This run uses the ASAP7 PDK with modified .lib files. The gates' delay, capacitance and power values were changed, so the results differ from those of the original ASAP7. The other PDK files (.lef, .gds, wire RC) are unchanged.

<file path="src/rtl/serial_adder_ctrl_if.sv">
`default_nettype none
// +----------------------------------------------------------------------------+
// | Module   : serial_adder_ctrl_if                                            |
// | Brief    : Request/result bundle for the bit-serial adder controller.      |
// | Revision : 1.0                                                             |
// +----------------------------------------------------------------------------+
interface serial_adder_ctrl_if #(
    parameter int W = 8
) ();
    logic         start;
    logic [W-1:0] a;
    logic [W-1:0] b;
    logic         cin;
    logic [W-1:0] sum;
    logic         cout;
    logic         busy;
    logic         done;

    modport master (
        output start, a, b, cin,
        input  sum, cout, busy, done
    );

    modport slave (
        input  start, a, b, cin,
        output sum, cout, busy, done
    );
endinterface
`default_nettype wire

</file>
<file path="src/rtl/serial_adder_ctrl.sv">
`default_nettype none
// +----------------------------------------------------------------------------+
// | Module   : serial_adder_ctrl (+ full_adder_struct)                         |
// | Brief    : W-bit adder that reuses one full adder over W cycles, LSB first.|
// | Revision : 1.0                                                             |
// +----------------------------------------------------------------------------+

module full_adder_struct (
    input  wire a,
    input  wire b,
    input  wire cin,
    output wire sum,
    output wire cout
);
    wire w_axb;
    wire w_ab;
    wire w_cx;

    xor u_x1 (w_axb, a, b);
    xor u_x2 (sum, w_axb, cin);
    and u_a1 (w_ab, a, b);
    and u_a2 (w_cx, cin, w_axb);
    or  u_o1 (cout, w_ab, w_cx);
endmodule

module serial_adder_ctrl #(
    parameter int W = 8
) (
    input  logic                clk,
    input  logic                rst_n,
    serial_adder_ctrl_if.slave  bus
);
    localparam int CW = $clog2(W) + 1;

    localparam logic [1:0]    c_s_idle  = 2'd0;
    localparam logic [1:0]    c_s_run   = 2'd1;
    localparam logic [1:0]    c_s_done  = 2'd2;
    localparam logic [CW-1:0] c_cnt_one = CW'(1);
    localparam logic [CW-1:0] c_cnt_end = CW'(W - 1);

    logic [1:0]    r_state;
    logic [1:0]    w_state_nxt;
    logic [W-1:0]  r_sh_a;
    logic [W-1:0]  r_sh_b;
    logic [W-1:0]  r_sh_s;
    logic [W-1:0]  w_sh_s_nxt;
    logic          r_carry;
    logic [CW-1:0] r_cnt;
    logic [W-1:0]  r_sum;
    logic          r_cout;
    logic          w_fa_sum;
    logic          w_fa_cout;
    logic          w_last;

    full_adder_struct u_fa (
        .a    (r_sh_a[0]),
        .b    (r_sh_b[0]),
        .cin  (r_carry),
        .sum  (w_fa_sum),
        .cout (w_fa_cout)
    );

    assign w_last = (r_cnt == c_cnt_end);

    // The sum bit enters at the MSB so that after W shifts bit 0 sits at the LSB.
    generate
        if (W == 1) begin : g_w1
            assign w_sh_s_nxt = w_fa_sum;
        end else begin : g_wn
            assign w_sh_s_nxt = {w_fa_sum, r_sh_s[W-1:1]};
        end
    endgenerate

    always_ff @(posedge clk or negedge rst_n) begin
        if (!rst_n) begin
            r_state <= c_s_idle;
        end else begin
            r_state <= w_state_nxt;
        end
    end

    always_comb begin
        w_state_nxt = r_state;
        case (r_state)
            c_s_idle: if (bus.start) w_state_nxt = c_s_run;
            c_s_run:  if (w_last)    w_state_nxt = c_s_done;
            c_s_done:                w_state_nxt = c_s_idle;
            default:                 w_state_nxt = c_s_idle;
        endcase
    end

    always_comb begin
        bus.busy = 1'b0;
        bus.done = 1'b0;
        case (r_state)
            c_s_run:  bus.busy = 1'b1;
            c_s_done: bus.done = 1'b1;
            default: ;
        endcase
    end

    // Result registers are written only on the final bit so they hold steady during RUN.
    always_ff @(posedge clk or negedge rst_n) begin
        if (!rst_n) begin
            r_sh_a  <= '0;
            r_sh_b  <= '0;
            r_sh_s  <= '0;
            r_carry <= 1'b0;
            r_cnt   <= '0;
            r_sum   <= '0;
            r_cout  <= 1'b0;
        end else begin
            case (r_state)
                c_s_idle: begin
                    if (bus.start) begin
                        r_sh_a  <= bus.a;
                        r_sh_b  <= bus.b;
                        r_carry <= bus.cin;
                        r_cnt   <= '0;
                    end
                end
                c_s_run: begin
                    r_carry <= w_fa_cout;
                    r_sh_a  <= r_sh_a >> 1;
                    r_sh_b  <= r_sh_b >> 1;
                    r_sh_s  <= w_sh_s_nxt;
                    r_cnt   <= r_cnt + c_cnt_one;
                    if (w_last) begin
                        r_sum  <= w_sh_s_nxt;
                        r_cout <= w_fa_cout;
                    end
                end
                default: ;
            endcase
        end
    end

    assign bus.sum  = r_sum;
    assign bus.cout = r_cout;
endmodule
`default_nettype wire

</file>
<file path="src/flat_wrapper.sv">
// flat-port wrapper written by rule: the top's interface ports become plain ports
module serial_adder_ctrl_flat 
#(
    parameter int W = 8
)
  (clk, rst_n, bus_start, bus_a, bus_b, bus_cin, bus_sum, bus_cout, bus_busy, bus_done);
  serial_adder_ctrl_if #(.W(W)) bus_i ();
  input  logic clk;
  input  logic rst_n;
  input wire logic [$bits(bus_i.start)-1:0] bus_start;
  input wire logic [$bits(bus_i.a)-1:0] bus_a;
  input wire logic [$bits(bus_i.b)-1:0] bus_b;
  input wire logic [$bits(bus_i.cin)-1:0] bus_cin;
  output wire logic [$bits(bus_i.sum)-1:0] bus_sum;
  output wire logic [$bits(bus_i.cout)-1:0] bus_cout;
  output wire logic [$bits(bus_i.busy)-1:0] bus_busy;
  output wire logic [$bits(bus_i.done)-1:0] bus_done;
  assign bus_i.start = bus_start;
  assign bus_i.a = bus_a;
  assign bus_i.b = bus_b;
  assign bus_i.cin = bus_cin;
  assign bus_sum = bus_i.sum;
  assign bus_cout = bus_i.cout;
  assign bus_busy = bus_i.busy;
  assign bus_done = bus_i.done;
  serial_adder_ctrl #(.W(W)) u_core (.clk(clk), .rst_n(rst_n), .bus(bus_i));
endmodule
</file>
<file path="config.mk">
export PLATFORM = asap7
export DESIGN_NAME = serial_adder_ctrl_flat
export DESIGN_NICKNAME = d
export VERILOG_FILES = /design/src/rtl/serial_adder_ctrl_if.sv /design/src/rtl/serial_adder_ctrl.sv /design/src/flat_wrapper.sv
export SDC_FILE = /design/constraint.sdc
export NUM_CORES = 1
export LEC_CHECK = 0
export BC_NLDM_LIB_FILES = /design/modified/asap7sc7p5t_AO_RVT_FF_nldm_211120.lib /design/modified/asap7sc7p5t_INVBUF_RVT_FF_nldm_220122.lib /design/modified/asap7sc7p5t_OA_RVT_FF_nldm_211120.lib /design/modified/asap7sc7p5t_SIMPLE_RVT_FF_nldm_211120.lib /design/modified/asap7sc7p5t_SEQ_RVT_FF_nldm_220123.lib
export BUFFER_PORTS_ARGS = -buffer_cell BUFx4_ASAP7_75t_R
export CORE_AREA = 1 1 8.4 8.6
export CORNER = BC
export DETAILED_ROUTE_END_ITERATION = 8
export DIE_AREA = 0 0 9.4 9.6
export PLACE_DENSITY = 0.81
export SLEW_MARGIN = 20
export SYNTH_ARGS = -nofsm -noshare
export SYNTH_HDL_FRONTEND = slang
export SYNTH_SLANG_ARGS = --single-unit
</file>
<file path="constraint.sdc">
# times in ps, capacitances in fF
create_clock -name clk -period 110 [get_ports clk]
set_input_delay 0 -clock clk [delete_from_list [all_inputs] [get_ports clk]]
set_output_delay 0 -clock clk [all_outputs]
set_load 5 [all_outputs]
</file>
<file path="asap7_excerpts/config.mk">
# Excerpt of asap7/config.mk
# The design's config.mk overrides what is set with ?=.
export DONT_USE_CELLS          = *x1p*_ASAP7* *xp*_ASAP7*
export DONT_USE_CELLS          += SDF* ICG*
export MIN_ROUTING_LAYER       ?= M2
export MIN_CLK_ROUTING_LAYER   ?= M4
export MAX_ROUTING_LAYER       ?= M7
</file>
<file path="asap7_excerpts/tech.lef">
# Excerpt of asap7/lef/asap7_tech_1x_201209.lef
LAYER M2
  TYPE ROUTING ;
  DIRECTION HORIZONTAL ;
  WIDTH 0.018 ;
  PITCH 0.045 0.036 ;
END M2
LAYER M3
  TYPE ROUTING ;
  DIRECTION VERTICAL ;
  PITCH 0.036 ;
  WIDTH 0.018 ;
END M3
LAYER M4
  TYPE ROUTING ;
  DIRECTION HORIZONTAL ;
  PITCH 0.048 ;
  WIDTH 0.024 ;
END M4
LAYER M5
  TYPE ROUTING ;
  DIRECTION VERTICAL ;
  PITCH 0.048 ;
  WIDTH 0.024 ;
END M5
LAYER M6
  TYPE ROUTING ;
  DIRECTION HORIZONTAL ;
  PITCH 0.064 ;
  WIDTH 0.032 ;
END M6
LAYER M7
  TYPE ROUTING ;
  DIRECTION VERTICAL ;
  PITCH 0.064 ;
  WIDTH 0.032 ;
  TYPE ROUTING ;
  DIRECTION VERTICAL ;
END M7
# Excerpt of asap7/lef/asap7sc7p5t_28_R_1x_220121a.lef
SITE asap7sc7p5t
  CLASS CORE ;
  SIZE 0.054 BY 0.270 ;
END asap7sc7p5t
</file>
<file path="asap7_excerpts/setRC.tcl">
# Excerpt of asap7/setRC.tcl
# Resistance in kohm and capacitance in fF, per um of wire. Final timing uses extracted values instead.
set_layer_rc -layer M2 -resistance 4.62311E-02 -capacitance 1.84542E-01
set_layer_rc -layer M3 -resistance 3.63251E-02 -capacitance 1.53955E-01
set_layer_rc -layer M4 -resistance 2.03083E-02 -capacitance 1.89434E-01
set_layer_rc -layer M5 -resistance 1.93005E-02 -capacitance 1.71593E-01
set_layer_rc -layer M6 -resistance 1.18619E-02 -capacitance 1.76146E-01
set_layer_rc -layer M7 -resistance 1.25311E-02 -capacitance 1.47030E-01
set_wire_rc -signal -resistance 3.23151E-02 -capacitance 1.73323E-01
set_wire_rc -clock -resistance 5.13971E-02 -capacitance 1.44549E-01
</file>
<file path="asap7_excerpts/modified/cells.lib">
/* modified .lib: these are not the original PDK's values */
/* An excerpt, not the whole library; the values are the modified ones that the flow read. Cells:
   for some kinds of gate, the type with the most total area after synthesis of the first run. Some
   cells of the worst setup path after layout of the first run are included. Delay tables are given
   for some arcs of that path, cut to the rows and columns near its slews and loads. Of an arc's
   conditions, only those that set its delay on the path are kept. The other tables are samples, cut
   to their first index points. All files have the units and conditions of the first. Other cells,
   attributes and tables are omitted. */
/* /design/modified/asap7sc7p5t_AO_RVT_FF_nldm_211120.lib (modified) */
library (asap7sc7p5t_AO_RVT_FF_nldm_211120) {
  delay_model : table_lookup;
  capacitive_load_unit (1,ff);
  leakage_power_unit : "1pW";
  time_unit : "1ps";
  voltage_unit : "1V";
  input_threshold_pct_fall : 50;
  input_threshold_pct_rise : 50;
  nom_voltage : 0.77;
  output_threshold_pct_fall : 50;
  output_threshold_pct_rise : 50;
  slew_lower_threshold_pct_fall : 10;
  slew_lower_threshold_pct_rise : 10;
  slew_upper_threshold_pct_fall : 90;
  slew_upper_threshold_pct_rise : 90;
  lu_table_template (delay_template_7x7_x1) {
    variable_1 : input_net_transition;
    variable_2 : total_output_net_capacitance;
  }
  power_lut_template (power_template_7x7_x1) {
    variable_1 : input_transition_time;
    variable_2 : total_output_net_capacitance;
  }
  cell (AOI21x1_ASAP7_75t_R) {
    area : 0.11664;
    leakage_power () {
      value : 75.1371;
    }
    pin (Y) {
      direction : output;
      function : "(!A1 * !B) + (!A2 * !B)";
      timing () {
        related_pin : "B";
        timing_sense : negative_unate;
        timing_type : combinational;
        when : "(A1 * !A2)";
        cell_rise (delay_template_7x7_x1) {
          index_1 ("5, 10, 20");
          index_2 ("0.36, 0.72, 1.44");
          values ( \
            "4.87086, 5.60494, 7.00801", \
            "5.95702, 6.693, 8.11232", \
            "7.48651, 8.46878, 10.2525" \
          );
        }
      }
      internal_power () {
        related_pin : "B";
        when : "(!A1 * !A2)";
        rise_power (power_template_7x7_x1) {
          index_1 ("5, 10, 20");
          index_2 ("0.36, 0.72, 1.44");
          values ( \
            "0.289072, 0.293328, 0.297751", \
            "0.284207, 0.286568, 0.290734", \
            "0.287985, 0.28883, 0.290346" \
          );
        }
      }
    }
    pin (A1) {
      direction : input;
      capacitance : 0.880251;
      rise_capacitance : 0.868529;
      fall_capacitance : 0.880251;
    }
    pin (A2) {
      direction : input;
      capacitance : 0.773737;
      rise_capacitance : 0.773076;
      fall_capacitance : 0.773737;
    }
    pin (B) {
      direction : input;
      capacitance : 0.88155;
      rise_capacitance : 0.88155;
      fall_capacitance : 0.879782;
    }
  }
}
/* /design/modified/asap7sc7p5t_INVBUF_RVT_FF_nldm_220122.lib (modified) */
library (asap7sc7p5t_INVBUF_RVT_FF_nldm_211120) {
  lu_table_template (delay_template_7x7_x1) {
    variable_1 : input_net_transition;
    variable_2 : total_output_net_capacitance;
  }
  cell (BUFx12f_ASAP7_75t_R) {
    area : 0.26244;
    leakage_power () {
      value : 636.669;
    }
    pin (Y) {
      direction : output;
      function : "A";
    }
    pin (A) {
      direction : input;
      capacitance : 1.97733;
      rise_capacitance : 1.97733;
      fall_capacitance : 1.97365;
    }
  }
  cell (BUFx2_ASAP7_75t_R) {
    area : 0.0729;
    pin (Y) {
      direction : output;
      function : "A";
      timing () {
        related_pin : "A";
        timing_sense : positive_unate;
        timing_type : combinational;
        cell_rise (delay_template_7x7_x1) {
          index_1 ("5, 10");
          index_2 ("1.44, 2.88");
          values ( \
            "7.82813, 9.23894", \
            "8.76875, 10.176" \
          );
        }
      }
    }
    pin (A) {
      direction : input;
      capacitance : 0.438552;
      rise_capacitance : 0.438552;
      fall_capacitance : 0.438297;
    }
  }
  cell (INVx1_ASAP7_75t_R) {
    area : 0.04374;
    leakage_power () {
      value : 29.3546;
    }
    pin (Y) {
      direction : output;
      function : "!A";
    }
    pin (A) {
      direction : input;
      capacitance : 0.485438;
      rise_capacitance : 0.485411;
      fall_capacitance : 0.485438;
    }
  }
  cell (INVx2_ASAP7_75t_R) {
    area : 0.05832;
    pin (Y) {
      direction : output;
      function : "!A";
      timing () {
        related_pin : "A";
        timing_sense : negative_unate;
        timing_type : combinational;
        cell_fall (delay_template_7x7_x1) {
          index_1 ("10, 20");
          index_2 ("5.76, 11.52");
          values ( \
            "5.913, 9.48393", \
            "7.50003, 11.1355" \
          );
        }
      }
    }
    pin (A) {
      direction : input;
      capacitance : 0.937519;
      rise_capacitance : 0.936838;
      fall_capacitance : 0.937519;
    }
  }
}
/* /design/modified/asap7sc7p5t_OA_RVT_FF_nldm_211120.lib (modified) */
library (asap7sc7p5t_OA_RVT_FF_nldm_211120) {
  lu_table_template (delay_template_7x7_x1) {
    variable_1 : input_net_transition;
    variable_2 : total_output_net_capacitance;
  }
  power_lut_template (power_template_7x7_x1) {
    variable_1 : input_transition_time;
    variable_2 : total_output_net_capacitance;
  }
  cell (OA211x2_ASAP7_75t_R) {
    area : 0.11664;
    leakage_power () {
      value : 82.4025;
    }
    pin (Y) {
      direction : output;
      function : "(A1 * B * C) + (A2 * B * C)";
      timing () {
        related_pin : "B";
        timing_sense : positive_unate;
        timing_type : combinational;
        when : "(A1 * A2 * C)";
        cell_fall (delay_template_7x7_x1) {
          index_1 ("10, 20, 40, 80");
          index_2 ("1.44, 2.88");
          values ( \
            "15.4781, 17.1172", \
            "17.2609, 18.9023", \
            "21.2281, 22.8511", \
            "27.7494, 29.4977" \
          );
        }
      }
      internal_power () {
        related_pin : "C";
        when : "(!A1 * A2 * B)";
        rise_power (power_template_7x7_x1) {
          index_1 ("5, 10");
          index_2 ("1.44, 2.88");
          values ( \
            "0.246708, 0.253158", \
            "0.244421, 0.250652" \
          );
        }
      }
    }
    pin (A1) {
      direction : input;
      capacitance : 0.470814;
      rise_capacitance : 0.466876;
      fall_capacitance : 0.470814;
    }
    pin (A2) {
      direction : input;
      capacitance : 0.496265;
      rise_capacitance : 0.495958;
      fall_capacitance : 0.496265;
    }
    pin (B) {
      direction : input;
      capacitance : 0.380205;
      rise_capacitance : 0.380205;
      fall_capacitance : 0.374353;
    }
    pin (C) {
      direction : input;
      capacitance : 0.389117;
      rise_capacitance : 0.389117;
      fall_capacitance : 0.382054;
    }
  }
  cell (OA21x2_ASAP7_75t_R) {
    area : 0.10206;
    pin (Y) {
      direction : output;
      function : "(A1 * B) + (A2 * B)";
      timing () {
        related_pin : "A1";
        timing_sense : positive_unate;
        timing_type : combinational;
        cell_fall (delay_template_7x7_x1) {
          index_1 ("10, 20");
          index_2 ("2.88, 5.76, 11.52");
          values ( \
            "11.7056, 14.0543, 18.1846", \
            "12.9547, 15.2862, 19.3819" \
          );
        }
      }
    }
    pin (A1) {
      direction : input;
      capacitance : 0.537971;
      rise_capacitance : 0.530804;
      fall_capacitance : 0.537971;
    }
    pin (A2) {
      direction : input;
      capacitance : 0.564186;
      rise_capacitance : 0.564186;
      fall_capacitance : 0.564126;
    }
    pin (B) {
      direction : input;
      capacitance : 0.553599;
      rise_capacitance : 0.553599;
      fall_capacitance : 0.547449;
    }
  }
}
/* /design/modified/asap7sc7p5t_SIMPLE_RVT_FF_nldm_211120.lib (modified) */
library (asap7sc7p5t_SIMPLE_RVT_FF_nldm_250407) {
  lu_table_template (delay_template_7x7) {
    variable_1 : input_net_transition;
    variable_2 : total_output_net_capacitance;
  }
  cell (AND2x2_ASAP7_75t_R) {
    area : 0.08748;
    cell_leakage_power : 109.667;
    leakage_power () {
      value : 109.667;
    }
    pin (Y) {
      direction : output;
      function : "(A * B)";
      timing () {
        related_pin : "A";
        timing_sense : positive_unate;
        timing_type : combinational;
        cell_rise (delay_template_7x7) {
          index_1 ("5, 10");
          index_2 ("1.44, 2.88, 5.76");
          values ( \
            "8.35609, 9.7869, 12.2551", \
            "8.91383, 10.3433, 12.8082" \
          );
        }
      }
    }
    pin (A) {
      direction : input;
      capacitance : 0.435456;
      rise_capacitance : 0.435456;
      fall_capacitance : 0.426762;
    }
    pin (B) {
      direction : input;
      capacitance : 0.444298;
      rise_capacitance : 0.443627;
      fall_capacitance : 0.444298;
    }
  }
  cell (FAx1_ASAP7_75t_R) {
    area : 0.20412;
    cell_leakage_power : 165.79;
    leakage_power () {
      value : 165.79;
    }
    pin (CON) {
      direction : output;
      function : "(!A * !B) + (!A * !CI) + (!B * !CI)";
      timing () {
        related_pin : "A";
        timing_sense : negative_unate;
        timing_type : combinational;
        cell_rise (delay_template_7x7) {
          index_1 ("5, 10, 20");
          index_2 ("0.72, 1.44");
          values ( \
            "8.56812, 10.8739", \
            "9.39424, 11.7077", \
            "10.9055, 13.2188" \
          );
        }
      }
    }
    pin (SN) {
      direction : output;
      function : "(A * B * !CI) + (A * !B * CI) + (!A * B * CI) + (!A * !B * !CI)";
    }
    pin (A) {
      direction : input;
      capacitance : 1.59376;
      rise_capacitance : 1.59376;
      fall_capacitance : 1.59229;
    }
    pin (B) {
      direction : input;
      capacitance : 1.74874;
      rise_capacitance : 1.74619;
      fall_capacitance : 1.74874;
    }
    pin (CI) {
      direction : input;
      capacitance : 1.28801;
      rise_capacitance : 1.28625;
      fall_capacitance : 1.28801;
    }
  }
  cell (NAND2x2_ASAP7_75t_R) {
    area : 0.1458;
    cell_leakage_power : 121.219;
    leakage_power () {
      value : 121.219;
    }
    pin (Y) {
      direction : output;
      function : "(!A) + (!B)";
      timing () {
        related_pin : "A";
        timing_sense : negative_unate;
        timing_type : combinational;
        cell_rise (delay_template_7x7) {
          index_1 ("5, 10");
          index_2 ("1.44, 2.88, 5.76");
          values ( \
            "7.00903, 8.84508, 12.409", \
            "8.50724, 10.3544, 13.9411" \
          );
        }
      }
    }
    pin (A) {
      direction : input;
      capacitance : 1.46936;
      rise_capacitance : 1.46936;
      fall_capacitance : 1.42533;
    }
    pin (B) {
      direction : input;
      capacitance : 1.55523;
      rise_capacitance : 1.55256;
      fall_capacitance : 1.55523;
    }
  }
  cell (NOR2x1_ASAP7_75t_R) {
    area : 0.08748;
    cell_leakage_power : 34.4047;
    leakage_power () {
      value : 34.4047;
    }
    pin (Y) {
      direction : output;
      function : "(!A * !B)";
      timing () {
        related_pin : "A";
        timing_sense : negative_unate;
        timing_type : combinational;
        cell_rise (delay_template_7x7) {
          index_1 ("5, 10, 20");
          index_2 ("0.72, 1.44, 2.88");
          values ( \
            "5.21697, 6.66946, 9.51034", \
            "6.15405, 7.6529, 10.508", \
            "7.36131, 9.14835, 12.3208" \
          );
        }
      }
    }
    pin (A) {
      direction : input;
      capacitance : 0.729925;
      rise_capacitance : 0.705343;
      fall_capacitance : 0.729925;
    }
    pin (B) {
      direction : input;
      capacitance : 0.739807;
      rise_capacitance : 0.739807;
      fall_capacitance : 0.738494;
    }
  }
  cell (OR3x1_ASAP7_75t_R) {
    area : 0.08748;
    cell_leakage_power : 61.1576;
    leakage_power () {
      value : 61.1576;
    }
    pin (Y) {
      direction : output;
      function : "(A) + (B) + (C)";
      timing () {
        related_pin : "A";
        timing_sense : positive_unate;
        timing_type : combinational;
        cell_rise (delay_template_7x7) {
          index_1 ("5, 10, 20");
          index_2 ("0.72, 1.44, 2.88");
          values ( \
            "5.19248, 6.27437, 8.30222", \
            "5.92394, 7.00721, 9.03895", \
            "6.92307, 8.02194, 10.0815" \
          );
        }
      }
    }
    pin (A) {
      direction : input;
      capacitance : 0.549104;
      rise_capacitance : 0.549104;
      fall_capacitance : 0.548072;
    }
    pin (B) {
      direction : input;
      capacitance : 0.515077;
      rise_capacitance : 0.505226;
      fall_capacitance : 0.515077;
    }
    pin (C) {
      direction : input;
      capacitance : 0.542865;
      rise_capacitance : 0.531857;
      fall_capacitance : 0.542865;
    }
  }
  cell (TIEHIx1_ASAP7_75t_R) {
    area : 0.04374;
    cell_leakage_power : 1.00322;
    leakage_power () {
      value : 1.00322;
    }
    pin (H) {
      direction : output;
      function : "1";
    }
  }
}
/* /design/modified/asap7sc7p5t_SEQ_RVT_FF_nldm_220123.lib (modified) */
library (asap7sc7p5t_SEQ_RVT_FF_nldm_220123) {
  lu_table_template (delay_template_7x7) {
    variable_1 : input_net_transition;
    variable_2 : total_output_net_capacitance;
  }
  power_lut_template (passive_power_template_7x1) {
    variable_1 : input_transition_time;
  }
  cell (DFFASRHQNx1_ASAP7_75t_R) {
    area : 0.37908;
    leakage_power () {
      value : 179.231;
    }
    pin (QN) {
      direction : output;
      function : "IQN";
      timing () {
        related_pin : "CLK";
        timing_sense : non_unate;
        timing_type : rising_edge;
        cell_rise (delay_template_7x7) {
          index_1 ("5, 10, 20");
          index_2 ("1.44, 2.88, 5.76");
          values ( \
            "33.9997, 38.8965, 47.0261", \
            "35.2808, 40.1801, 48.3079", \
            "37.5557, 42.4545, 50.5849" \
          );
        }
      }
    }
    pin (CLK) {
      direction : input;
      capacitance : 0.467931;
      rise_capacitance : 0.467931;
      fall_capacitance : 0.467751;
      internal_power () {
        when : "(!D * !RESETN * !SETN * !QN)";
        rise_power (passive_power_template_7x1) {
          index_1 ("5, 10, 20");
          values ( \
            "0.30774, 0.303287, 0.298974" \
          );
        }
      }
    }
    pin (D) {
      direction : input;
      capacitance : 0.579789;
      rise_capacitance : 0.579789;
      fall_capacitance : 0.577075;
    }
    pin (RESETN) {
      direction : input;
      capacitance : 0.746705;
      rise_capacitance : 0.746705;
      fall_capacitance : 0.744282;
    }
    pin (SETN) {
      direction : input;
      capacitance : 1.08295;
      rise_capacitance : 1.08076;
      fall_capacitance : 1.08295;
    }
    ff (IQN,IQNN) {
      clear : "!SETN";
      clocked_on : "CLK";
      next_state : "!D";
      preset : "!RESETN";
    }
  }
}
</file>
Results with the modified .lib:
Use of the excerpt's cells after synthesis of the first run.
Instances and area: DFFASRHQNx1 (number 39, area 14.784 um2); AOI21x1 (number 30, area 3.499 um2); OA211x2 (number 14, area 1.633 um2); INVx1 (number 32, area 1.400 um2); OR3x1 (number 15, area 1.312 um2); AND2x2 (number 11, area 0.962 um2); BUFx12f (number 2, area 0.525 um2); OA21x2 (number 5, area 0.510 um2); NOR2x1 (number 4, area 0.350 um2); BUFx2 (number 3, area 0.219 um2); FAx1 (number 1, area 0.204 um2); NAND2x2 (number 1, area 0.146 um2); INVx2 (number 2, area 0.117 um2); TIEHIx1 (number 1, area 0.044 um2); other types (13) (number 33, area 3.280 um2); all cells (number 193, area 28.985 um2).

Cell delays on the worst setup path of the routed design of the first run. Loads are pin plus wire capacitance. Wire resistance can move a delay away from a plain table lookup.

Kind: register to register. Launch clock arrival: 21.8 ps.

Arc by arc: DFFASRHQNx1 (pins CLK to QN, edges rise to rise, wire delay to the input 0.0 ps, input transition 14.7 ps, load 1.53 fF, arc delay 36.6 ps); INVx2 (pins A to Y, edges rise to fall, wire delay to the input 0.1 ps, input transition 15.9 ps, load 9.74 fF, arc delay 8.7 ps); OA21x2 (pins A1 to Y, edges fall to fall, wire delay to the input 1.0 ps, input transition 15.7 ps, load 10.42 fF, arc delay 16.7 ps); OA211x2 (pins B to Y, edges fall to fall, wire delay to the input 2.7 ps, input transition 20.8 ps, load 0.98 fF, arc delay 16.9 ps); AOI21x1 (pins B to Y, edges fall to rise, wire delay to the input 0.1 ps, input transition 5.7 ps, load 0.70 fF, arc delay 5.7 ps); BUFx2 (pins A to Y, edges rise to rise, wire delay to the input 0.1 ps, input transition 7.9 ps, load 0.86 fF, arc delay 7.8 ps).

Arrival: 118.2 ps. Data required time: 120.8 ps. Path slack: 2.7 ps.

Results with the modified .lib:
==> out/metrics.csv, run 1 <==
stage;metric;value;unit
sta;period_needed;107.3;ps
clock_network;clock_sinks;39;
routing;detailroute.wirelength.m3;275;um
clock_network;htree_levels;2;
sta;drv_slew;0;
logic_synthesis;netlist_instances;193;
routing;vias_per_cell;5.955;
clock_network;clk_latency;22;ps
sta;period_share;97.58;%
clock_network;clockBufferDepth;2;
critical_path;cpMaxStageDelayCell;DFFASRHQNx1;
sta;skew;2.380;ps
global_routing;grtUsageTotal;7.729;%
global_routing;overflow;0;
final_layout;fill_cells;271;
final_layout;drive_gt1_share;38.46;%
critical_path;crit_type;reg -> reg;
final_layout;final_util;70.13;%
global_routing;grt_pass1_wl;882;um
routing;drcViolationCount;0;
routing;dr.pass1.iters;2;
final_layout;antenna-diode-count;0;
pwr;p_per_area;75520;nW/um^2
logic_synthesis;synthFlopType;DFFASRHQNx1;
clock_network;root_buffer;BUFx2;
sta;slew_headroom;66.29;%
critical_path;worstPathMaxFanout;18;
routing;wl;527;um
logic_synthesis;ys_seq_area_share;51.01;%
floorplanning;std_cell_rows;27;
routing;dr_wl_m4;57;um
logic_synthesis;synth.distinct_cells;27;
final_layout;final_common_cell;BUFx2;
sta;rsz0062_at_grt;no;
routing;first_iter_violations;11;
sta;fmax;9317;MHz
sta;tns;0;ps
worst_hold_path;hp-class;in -> async;
critical_path;start_kind;register;
critical_path;worstPathArrival;118;ps
logic_synthesis;ys_async_sr_fraction;100.0;%
sta;hold_viol_final;6;
clock_network;ctsResizeCount;0;
global_routing;grt_pass1_vias;1974;
clock_network;cts_tree;done;
place;hpwlAfterDp;352.6;um
clock_network;cts_made_buffers;5;
critical_path;max_stage_delay;37;ps
routing;num_vias;2102;
final_layout;syn2layout_area_growth;29.53;%
critical_path;cp.required;121;ps
global_routing;grt_max_degree;40;
place;io_buffers;30;
clock_network;clk_pin_slew;15;ps
status;violations;negative hold slack;
final_layout;fin_nets;321;
routing;ant_nets;0;
routing;m2_length;179;um
sta;worst_pin_slew;107.9;ps
floorplanning;die_h;9.600;um
floorplanning;core;53.54;um^2
place;place.gp.congestion;0.5020;
flow_run;drv_cap;0;
floorplanning;die_w;9.400;um
place;dp_cells;311;
critical_path;crit_chain;INVx2 -> OA21x2 -> OA211x2 -> AOI21x1 -> BUFx2;
pwr;ir_drop;15.97;mV
sta;hold_slack;-7.683;ps
final_layout;fin_cells;353;
logic_synthesis;syn_avg_cell_area;0.1502;um^2
floorplanning;io_pins;31;
floorplanning;start_util;54.14;%
logic_synthesis;synth_seq_cells;39;
sta;setup-violations-final;0;
pwr;p_leak;18.23;nW
routing;wire_per_inst;1.493;um
pwr;finalPower;2.835;mW
critical_path;end_kind;register;
logic_synthesis;synth_area;28.99;um^2
floorplanning;die-area;90.24;um^2
status;outcome;finished with violations;
final_layout;final_cell_mix;41 x BUFx2, 39 x DFFASRHQNx1, 39 x TIEHIx1;
logic_synthesis;ys_warn_count;1;
## worst max-delay path: cells and delay by family (launching register included)
family | cells | cell delay, ps
AOI/OAI and AO/OA | 3 | 39
buffers and inverters | 2 | 16
DFF | 1 | 37
## sequential cells by signal (all words and copies together) (netlist names)
signal           flops
u_core.r_sh_a        8
u_core.r_carry       1
u_core.r_state       2
u_core.bus.sum       8
u_core.r_cnt         4
u_core.r_sh_s        7
u_core.r_sh_b        8
u_core.bus.cout      1
## synthesized netlist by cell type, drive strengths merged (2+ instances only)
master	instances	area share, %
DFFASRHQN	39	51
INV	36	5.9
AND2	11	3.3
AOI21	30	12
OA211	14	5.6
AND3	11	3.3
NAND2	2	0.80
BUF	11	5.0
AO21	8	2.4
NOR2	4	1.2
OR3	16	5.0
OA21	5	1.8
## metal layers
metal	vias to the layer above	share of wire, %	track usage [%]
M7	-	0	0
M4	15	11	3.193
M5	0	2.8	2.142
M3	137	52	16.28
M6	0	0	0
M2	1144	34	16.03
M1	806	-	-
## power breakdown
part | switching [mW] | total (mW) | leakage (nW) | internal, mW
logic | 0.753 | 1.64 | 13.7 | 0.883
clock network | 0.148 | 0.201 | 0.280 | 0.0522
registers | 0.158 | 0.999 | 4.29 | 0.841
total | 1.06 | 2.84 | 18.2 | 1.78
## path summary, 6_finish.rpt
check                                   from  cells past startpoint               end  slack [ps]
setup reg to reg           u_core.r_state[0]                      5  u_core.r_sh_b[5]           3
max in group asynchronous              rst_n                      3  u_core.r_sh_s[3]          81
hold reg to reg             u_core.r_sh_a[3]                      1  u_core.r_sh_a[3]          30
hold / removal                         rst_n                      3  u_core.r_sh_b[2]          -8
setup / recovery           u_core.r_state[0]                      5  u_core.r_sh_b[5]           3
min in group clk                    bus_a[2]                      4  u_core.r_sh_a[2]           4
## repair_timing
action / CTS / global route
endpoints found under the setup margin: 0 / 0
setup buffers: 0 / 0
endpoints found under the hold margin: 56 / 1
hold buffers: 35 / 1
## layout make-up
cell class	instances	area (um^2)	area share (%)
inverter	36	1.706	4.544
sequential	39	14.78	39.38
tap	54	1.575	4.194
timing repair buffer	73	6.357	16.93
multi-input combinational	106	11.01	29.32
clock buffer	5	0.3645	0.9709
tie	39	1.706	4.544
clock inverter	1	0.04374	0.1165
## per-stage QoR
step	hold slack (ps)	cell area (um^2)	worst slack (ps)
2_1_floorplan	-14.20	30.65	12.18
4_1_cts	0.4006	37.47	6.777
3_5_place_dp	5.928	34.51	9.546
5_1_grt	2.642	37.54	1.198
3_3_place_gp	5.115	34.51	10.05
6_report	-7.683	37.54	2.666
## cell families (layout without fill, tap and decap cells)
group | Yosys count | in the layout | synth area share (%)
AO/OA/AOI/OAI | 60 | 60 | 23.24
AND/OR/NAND/NOR | 45 | 45 | 14.03
buffers and inverters | 47 | 115 | 10.87
adder cells (fa/ha/maj) | 1 | 1 | 0.7042
other | 1 | 39 | 0.1509
flip-flops | 39 | 39 | 51.01
Note: power is estimated with default switching activity, not from simulation.
==> run 2, diff against run 1 <==
SETUP_SLACK_MARGIN = 50.0   (was not set)
Results with the modified .lib:
==> run 2 against run 1 <==
  * The flow now finishes without violations
  * Register-to-register slack improved by 8 ps
  * Maximum frequency rose by 7.9%
  * Critical path depth did not move
  * Clock power rose by 6%
  * Critical endpoint is now u_core.r_sh_a[3]
  * Largest cell class unchanged
  * Highest routed layer unchanged
==> out/metrics.csv, run 2 (same netlist as run 1, synthesis figures left out) <==
stage;metric;value;unit;change
routing;num_vias;2260;;was 2102
place;place.gp.congestion;0.5408;;was 0.5020
clock_network;cts_tree;done;;unchanged
pwr;p_per_area;77330;nW/um^2;was 75520 nW/um^2
floorplanning;core;53.54;um^2;unchanged
sta;hold_viol_final;0;;was 6
global_routing;overflow;0;;unchanged
sta;fmax;10060;MHz;was 9317 MHz
clock_network;clk_pin_slew;15;ps;about the same
sta;setup-violations-final;0;;unchanged
final_layout;syn2layout_area_growth;40.44;%;was 29.53%
floorplanning;die_h;9.600;um;unchanged
worst_hold_path;hp-class;in -> async;;unchanged
final_layout;fin_nets;343;;was 321
sta;drv_slew;0;;unchanged
global_routing;grt_pass1_wl;950;um;was 882 um
place;io_buffers;30;;unchanged
final_layout;final_common_cell;BUFx2;;unchanged
critical_path;worstPathArrival;111;ps;was 118 ps
routing;drcViolationCount;0;;unchanged
pwr;p_leak;22.87;nW;was 18.23 nW
critical_path;rrSetupSlack;11;ps;was 3 ps
sta;skew;2.390;ps;was 2.380 ps
clock_network;root_buffer;BUFx2;;unchanged
sta;rsz0062_at_grt;yes;;was no
clock_network;htree_levels;2;;unchanged
floorplanning;io_pins;31;;unchanged
pwr;ir_drop;15.60;mV;was 15.97 mV
critical_path;worstSetupStartpoint;u_core.r_state[0];;unchanged
final_layout;antenna-diode-count;0;;unchanged
status;outcome;finished clean;;was finished with violations
final_layout;final_cell_mix;40 x BUFx2, 39 x DFFASRHQNx1, 39 x TIEHIx1;;was 41 x BUFx2, 39 x DFFASRHQNx1, 39 x TIEHIx1
final_layout;drive_gt1_share;43.03;%;was 38.46%
critical_path;r2r_start;u_core.r_state[0];;unchanged
sta;period_share;90.39;%;was 97.58%
sta;worst_pin_slew;73.90;ps;was 107.9 ps
critical_path;crit_type;reg -> reg;;unchanged
flow_run;drv_cap;0;;unchanged
place;post_dp_cell_area;34.69;um^2;was 34.51 um^2
routing;dr.pass1.iters;3;;was 2
routing;vias_per_cell;5.995;;was 5.955
critical_path;start_kind;register;;unchanged
floorplanning;std_cell_rows;27;;unchanged
sta;slew_headroom;76.91;%;was 66.29%
critical_path;r2r_cells;5;;unchanged
critical_path;worstPathMaxFanout;8;;was 18
clock_network;clockBufferDepth;2;;unchanged
routing;ant_nets;0;;unchanged
place;hpwlAfterDp;328.9;um;was 352.6 um
floorplanning;start_util;54.14;%;unchanged
floorplanning;die-area;90.24;um^2;unchanged
sta;period_needed;99.43;ps;was 107.3 ps
routing;wl;581;um;was 527 um
clock_network;clock_sinks;39;;unchanged
critical_path;end_kind;register;;unchanged
routing;wire_per_inst;1.541;um;was 1.493 um
routing;first_iter_violations;33;;was 11
global_routing;grtUsageTotal;8.361;%;was 7.729%
clock_network;cts_made_buffers;5;;unchanged
floorplanning;die_w;9.400;um;unchanged
critical_path;cp.required;121;ps;about the same
global_routing;grt_max_degree;40;;unchanged
final_layout;fin_area;40.71;um^2;was 37.54 um^2
sta;tns;0;ps;unchanged
clock_network;clk_latency;22;ps;about the same
sta;hold_slack;1.760;ps;was -7.683 ps
global_routing;grt_pass1_vias;2100;;was 1974
final_layout;final_util;76.03;%;was 70.13%
[run 2: power breakdown]
part	switching [mW]	internal, mW	leakage [nW]
Combinational	0.840	1.10	18.2
Sequential	0.150	0.841	4.29
Clock	0.154	0.0588	0.339
[run 2: final timing paths]
path                                          end
max in group asynchronous        u_core.r_sh_b[5]
worst min register to register   u_core.r_sh_b[2]
worst max register to register   u_core.r_sh_a[3]
worst max-delay path             u_core.r_sh_a[3]
worst min-delay path            u_core.bus.sum[3]
min in group clk                 u_core.r_sh_a[2]
[run 2: critical path: stages, from the launching register on]
cell	delay, ps
DFFASRHQNx1	39
INVx2	6
BUFx3	8
OA21x2	13
OA211x2	16
AOI21x1	6
[run 2: cell type report]
class / count / area (um^2)
flip-flops and latches: 39 / 14.78
fillers: 260 / 12.83
multi-input cells: 108 / 11.34
repair buffers: 93 / 9.040
inverters: 36 / 1.735
tie cells: 39 / 1.706
well taps: 54 / 1.575
clock buffers: 5 / 0.3645
clock inverters: 3 / 0.1604
[run 2: through the flow]
stage                     instances  worst slack (ps)  power (mW)
after floorplan                 231             14.02       2.437
after global placement          311             11.03       2.583
after detailed placement        311             11.04       2.602
after CTS                       371             12.37       3.078
after global routing            377             9.275       3.265
final                           377             10.57       3.148
[run 2: metal layers]
layer  track usage [%]  share of wire (%)  vias up  wire (um)
M3               18.11                 53      155        308
M2               17.24                 32     1217        186
M7                   0                  0        -          0
M1                   -                  -      857          -
M6                   0                  0        0          0
M4               2.281                9.3       31         54
M5               3.019                5.5        0         32
[run 2: what timing repair did]
item                                   in CTS  in global routing
setup buffers                              15                  6
cloned                                      2                  0
setup endpoints to repair                  50                 50
gates resized for setup                    32                  2
endpoints found under the hold margin      59                  0
hold buffers                               35                  0
pin swaps                                   7                  6
==> run 3, diff against run 2 <==
PLACE_DENSITY = not set   (was 0.81)
PLACE_DENSITY_LB_ADDON = 0.1   (was not set)
Results with the modified .lib:
==> run 3 against run 2 <==
  * The flow now finishes with violations (negative hold slack)
  * Critical path depth rose by 2
  * Setup slack improved by 1.1 ps
  * First-iteration DRC count fell by 24%
  * Sequential power barely moved
  * Die area did not move
  * Maximum frequency rose by 1.1%
  * Critical endpoint is now u_core.r_sh_b[5]
==> out/metrics.csv, run 3 (same netlist as run 1, synthesis figures left out) <==
stage;metric;value;unit;change
status;outcome;finished with violations;;was finished clean
status;violations;negative hold slack;;
pwr;p_per_area;79420;nW/um^2;was 77330 nW/um^2
critical_path;max_stage_delay;33;ps;was 39 ps
pwr;power.switching;1.202;mW;was 1.145 mW
sta;setup-violations-final;0;;unchanged
critical_path;rrSetupSlack;12;ps;was 11 ps
floorplanning;die-area;90.24;um^2;unchanged
pwr;ir_drop;14.60;mV;was 15.60 mV
place;place.gp.congestion;0.5223;;was 0.5408
critical_path;crit_chain;BUFx3 -> INVx4 -> NAND2x2 -> INVx3 -> BUFx6f -> OA211x2 -> AOI21x1;;was INVx2 -> BUFx3 -> OA21x2 -> OA211x2 -> AOI21x1
pwr;clkPwrFrac;6.4;%;was 6.8%
final_layout;drive_gt1_share;45.72;%;was 43.03%
final_layout;seq_area;14.78;um^2;unchanged
flow_run;drv_cap;0;;unchanged
sta;tns;0;ps;unchanged
pwr;p_int;2.188;mW;was 2.003 mW
routing;wire_per_inst;1.509;um;was 1.541 um
sta;drv_slew;0;;unchanged
final_layout;fin_nets;359;;was 343
critical_path;worstPathMaxFanout;6;;was 8
final_layout;final_util;79.74;%;was 76.03%
final_layout;antenna-diode-count;0;;unchanged
sta;fmax;10170;MHz;was 10060 MHz
final_layout;final_common_cell;BUFx2;;unchanged
clock_network;clock_sinks;39;;unchanged
place;post_dp_cell_area;34.69;um^2;unchanged
critical_path;worstPathArrival;109;ps;was 111 ps
sta;worst_pin_slew;88.09;ps;was 73.90 ps
routing;wl;593;um;was 581 um
final_layout;fin_area;42.69;um^2;was 40.71 um^2
sta;slew_headroom;72.47;%;was 76.91%
clock_network;clk_pin_slew;15;ps;about the same
critical_path;cp.required;120;ps;was 121 ps
routing;first_iter_violations;25;;was 33
clock_network;cts_tree;done;;unchanged
sta;skew;1.929;ps;was 2.390 ps
routing;dr_wl_m4;69;um;was 54 um
final_layout;multi_input_area;11.81;um^2;was 11.34 um^2
routing;dr.pass1.iters;3;;unchanged
routing;vias_per_cell;5.959;;was 5.995
floorplanning;die_h;9.600;um;unchanged
floorplanning;std_cell_rows;27;;unchanged
place;hpwlAfterDp;342;um;was 328.9 um
floorplanning;start_util;54.14;%;unchanged
place;io_buffers;30;;unchanged
routing;m2_length;201;um;was 186 um
pwr;power_frac_seq;29.2;%;was 31.5%
final_layout;syn2layout_area_growth;47.28;%;was 40.44%
global_routing;overflow;0;;unchanged
sta;hold_viol_final;9;;was 0
sta;period_needed;98.31;ps;was 99.43 ps
critical_path;crit_type;reg -> reg;;unchanged
sta;period_share;89.37;%;was 90.39%
clock_network;htree_levels;2;;unchanged
critical_path;start_kind;register;;unchanged
floorplanning;core;53.54;um^2;unchanged
clock_network;cts_made_buffers;5;;unchanged
global_routing;grtUsageTotal;8.729;%;was 8.361%
clock_network;clk_latency;22;ps;about the same
pwr;p_comb_share;64.5;%;was 61.7%
global_routing;grt_max_degree;40;;unchanged
routing;drcViolationCount;0;;unchanged
pwr;swShare;35.46;%;was 36.37%
global_routing;grt_pass1_vias;2118;;was 2100
final_layout;fill_cells;229;;was 260
worst_hold_path;hp-class;in -> async;;unchanged
clock_network;root_buffer;BUFx2;;unchanged
routing;num_vias;2342;;was 2260
sta;hold_slack;-2.479;ps;was 1.760 ps
global_routing;grt_pass1_wl;980;um;was 950 um
critical_path;end_kind;register;;unchanged
critical_path;cpMaxStageDelayCell;DFFASRHQNx1;;unchanged
floorplanning;die_w;9.400;um;unchanged
floorplanning;io_pins;31;;unchanged
critical_path;crit_buf_inv;4;;was 2
critical_path;crit_family;flip-flops;;unchanged
sta;rsz0062_at_grt;yes;;unchanged
clock_network;clockBufferDepth;2;;unchanged
routing;ant_nets;0;;unchanged
final_layout;final_cell_mix;41 x BUFx2, 39 x DFFASRHQNx1, 39 x TIEHIx1;;was 40 x BUFx2, 39 x DFFASRHQNx1, 39 x TIEHIx1
routing;detailroute.wirelength.m3;308;um;unchanged
pwr;p_leak;25.54;nW;was 22.87 nW
[run 3: power by group through the flow]
stage	clock [mW]	combinational, mW	sequential (mW)
after floorplan	0	1.45	0.992
after global placement	0	1.59	1.01
after detailed placement	0	1.61	1.01
after CTS	0.218	2.07	0.988
after global routing	0.232	2.27	1.00
final	0.215	2.19	0.989
[run 3: per-stage QoR]
stage	total power, mW	hold slack, ps	instances	worst slack [ps]
6_report	3.390	-2.479	393	11.69
4_1_cts	3.278	0.02639	384	12.74
5_1_grt	3.509	0.6340	393	9.243
3_3_place_gp	2.599	5.914	311	10.96
2_1_floorplan	2.437	-14.20	231	14.02
3_5_place_dp	2.612	5.298	311	9.913
[run 3: repair_timing]
| item | 4_1_cts | 5_1_grt |
|---|---|---|
| resized for setup | 36 | 4 |
| hold buffers | 33 | 1 |
| setup endpoints to repair | 50 | 50 |
| gates cloned | 5 | 0 |
| pin swaps | 10 | 11 |
| endpoints found under the hold margin | 58 | 1 |
| setup buffers | 27 | 8 |
[run 3: layout make-up]
class	instances	share of cell area [%]
Clock buffer	5	0.8538
Tie cell	39	3.996
Clock inverter	3	0.3757
Tap cell	54	3.689
Timing Repair Buffer	109	24.69
Sequential cell	39	34.63
Inverter	36	4.098
Multi-Input combinational cell	108	27.66
[run 3: metal layers]
metal | up-vias | part of all wire (%) | global-route usage [%]
M3 | 164 | 52 | 17.82
M4 | 21 | 12 | 2.828
M6 | 0 | 0 | 0
M7 | - | 0 | 0
M2 | 1268 | 34 | 20.09
M5 | 0 | 2.5 | 1.753
M1 | 889 | - | -
[run 3: path summary, 6_finish.rpt]
check	start	endpoint	depth (start not counted)
max reg2reg	u_core.r_state[0]	u_core.r_sh_b[5]	7
min	rst_n	u_core.r_sh_b[1]	3
max in group asynchronous	rst_n	u_core.bus.sum[7]	3
min in group clk	bus_a[2]	u_core.r_sh_a[2]	4
min reg2reg	u_core.r_sh_a[4]	u_core.r_sh_a[4]	1
max	u_core.r_state[0]	u_core.r_sh_b[5]	7
[run 3: worst reg2reg max path: stages (launching register included)]
cell and delay, ps:
DFFASRHQNx1 33, BUFx3 10, INVx4 4, NAND2x2 10
INVx3 4, BUFx6f 8, OA211x2 13, AOI21x1 6
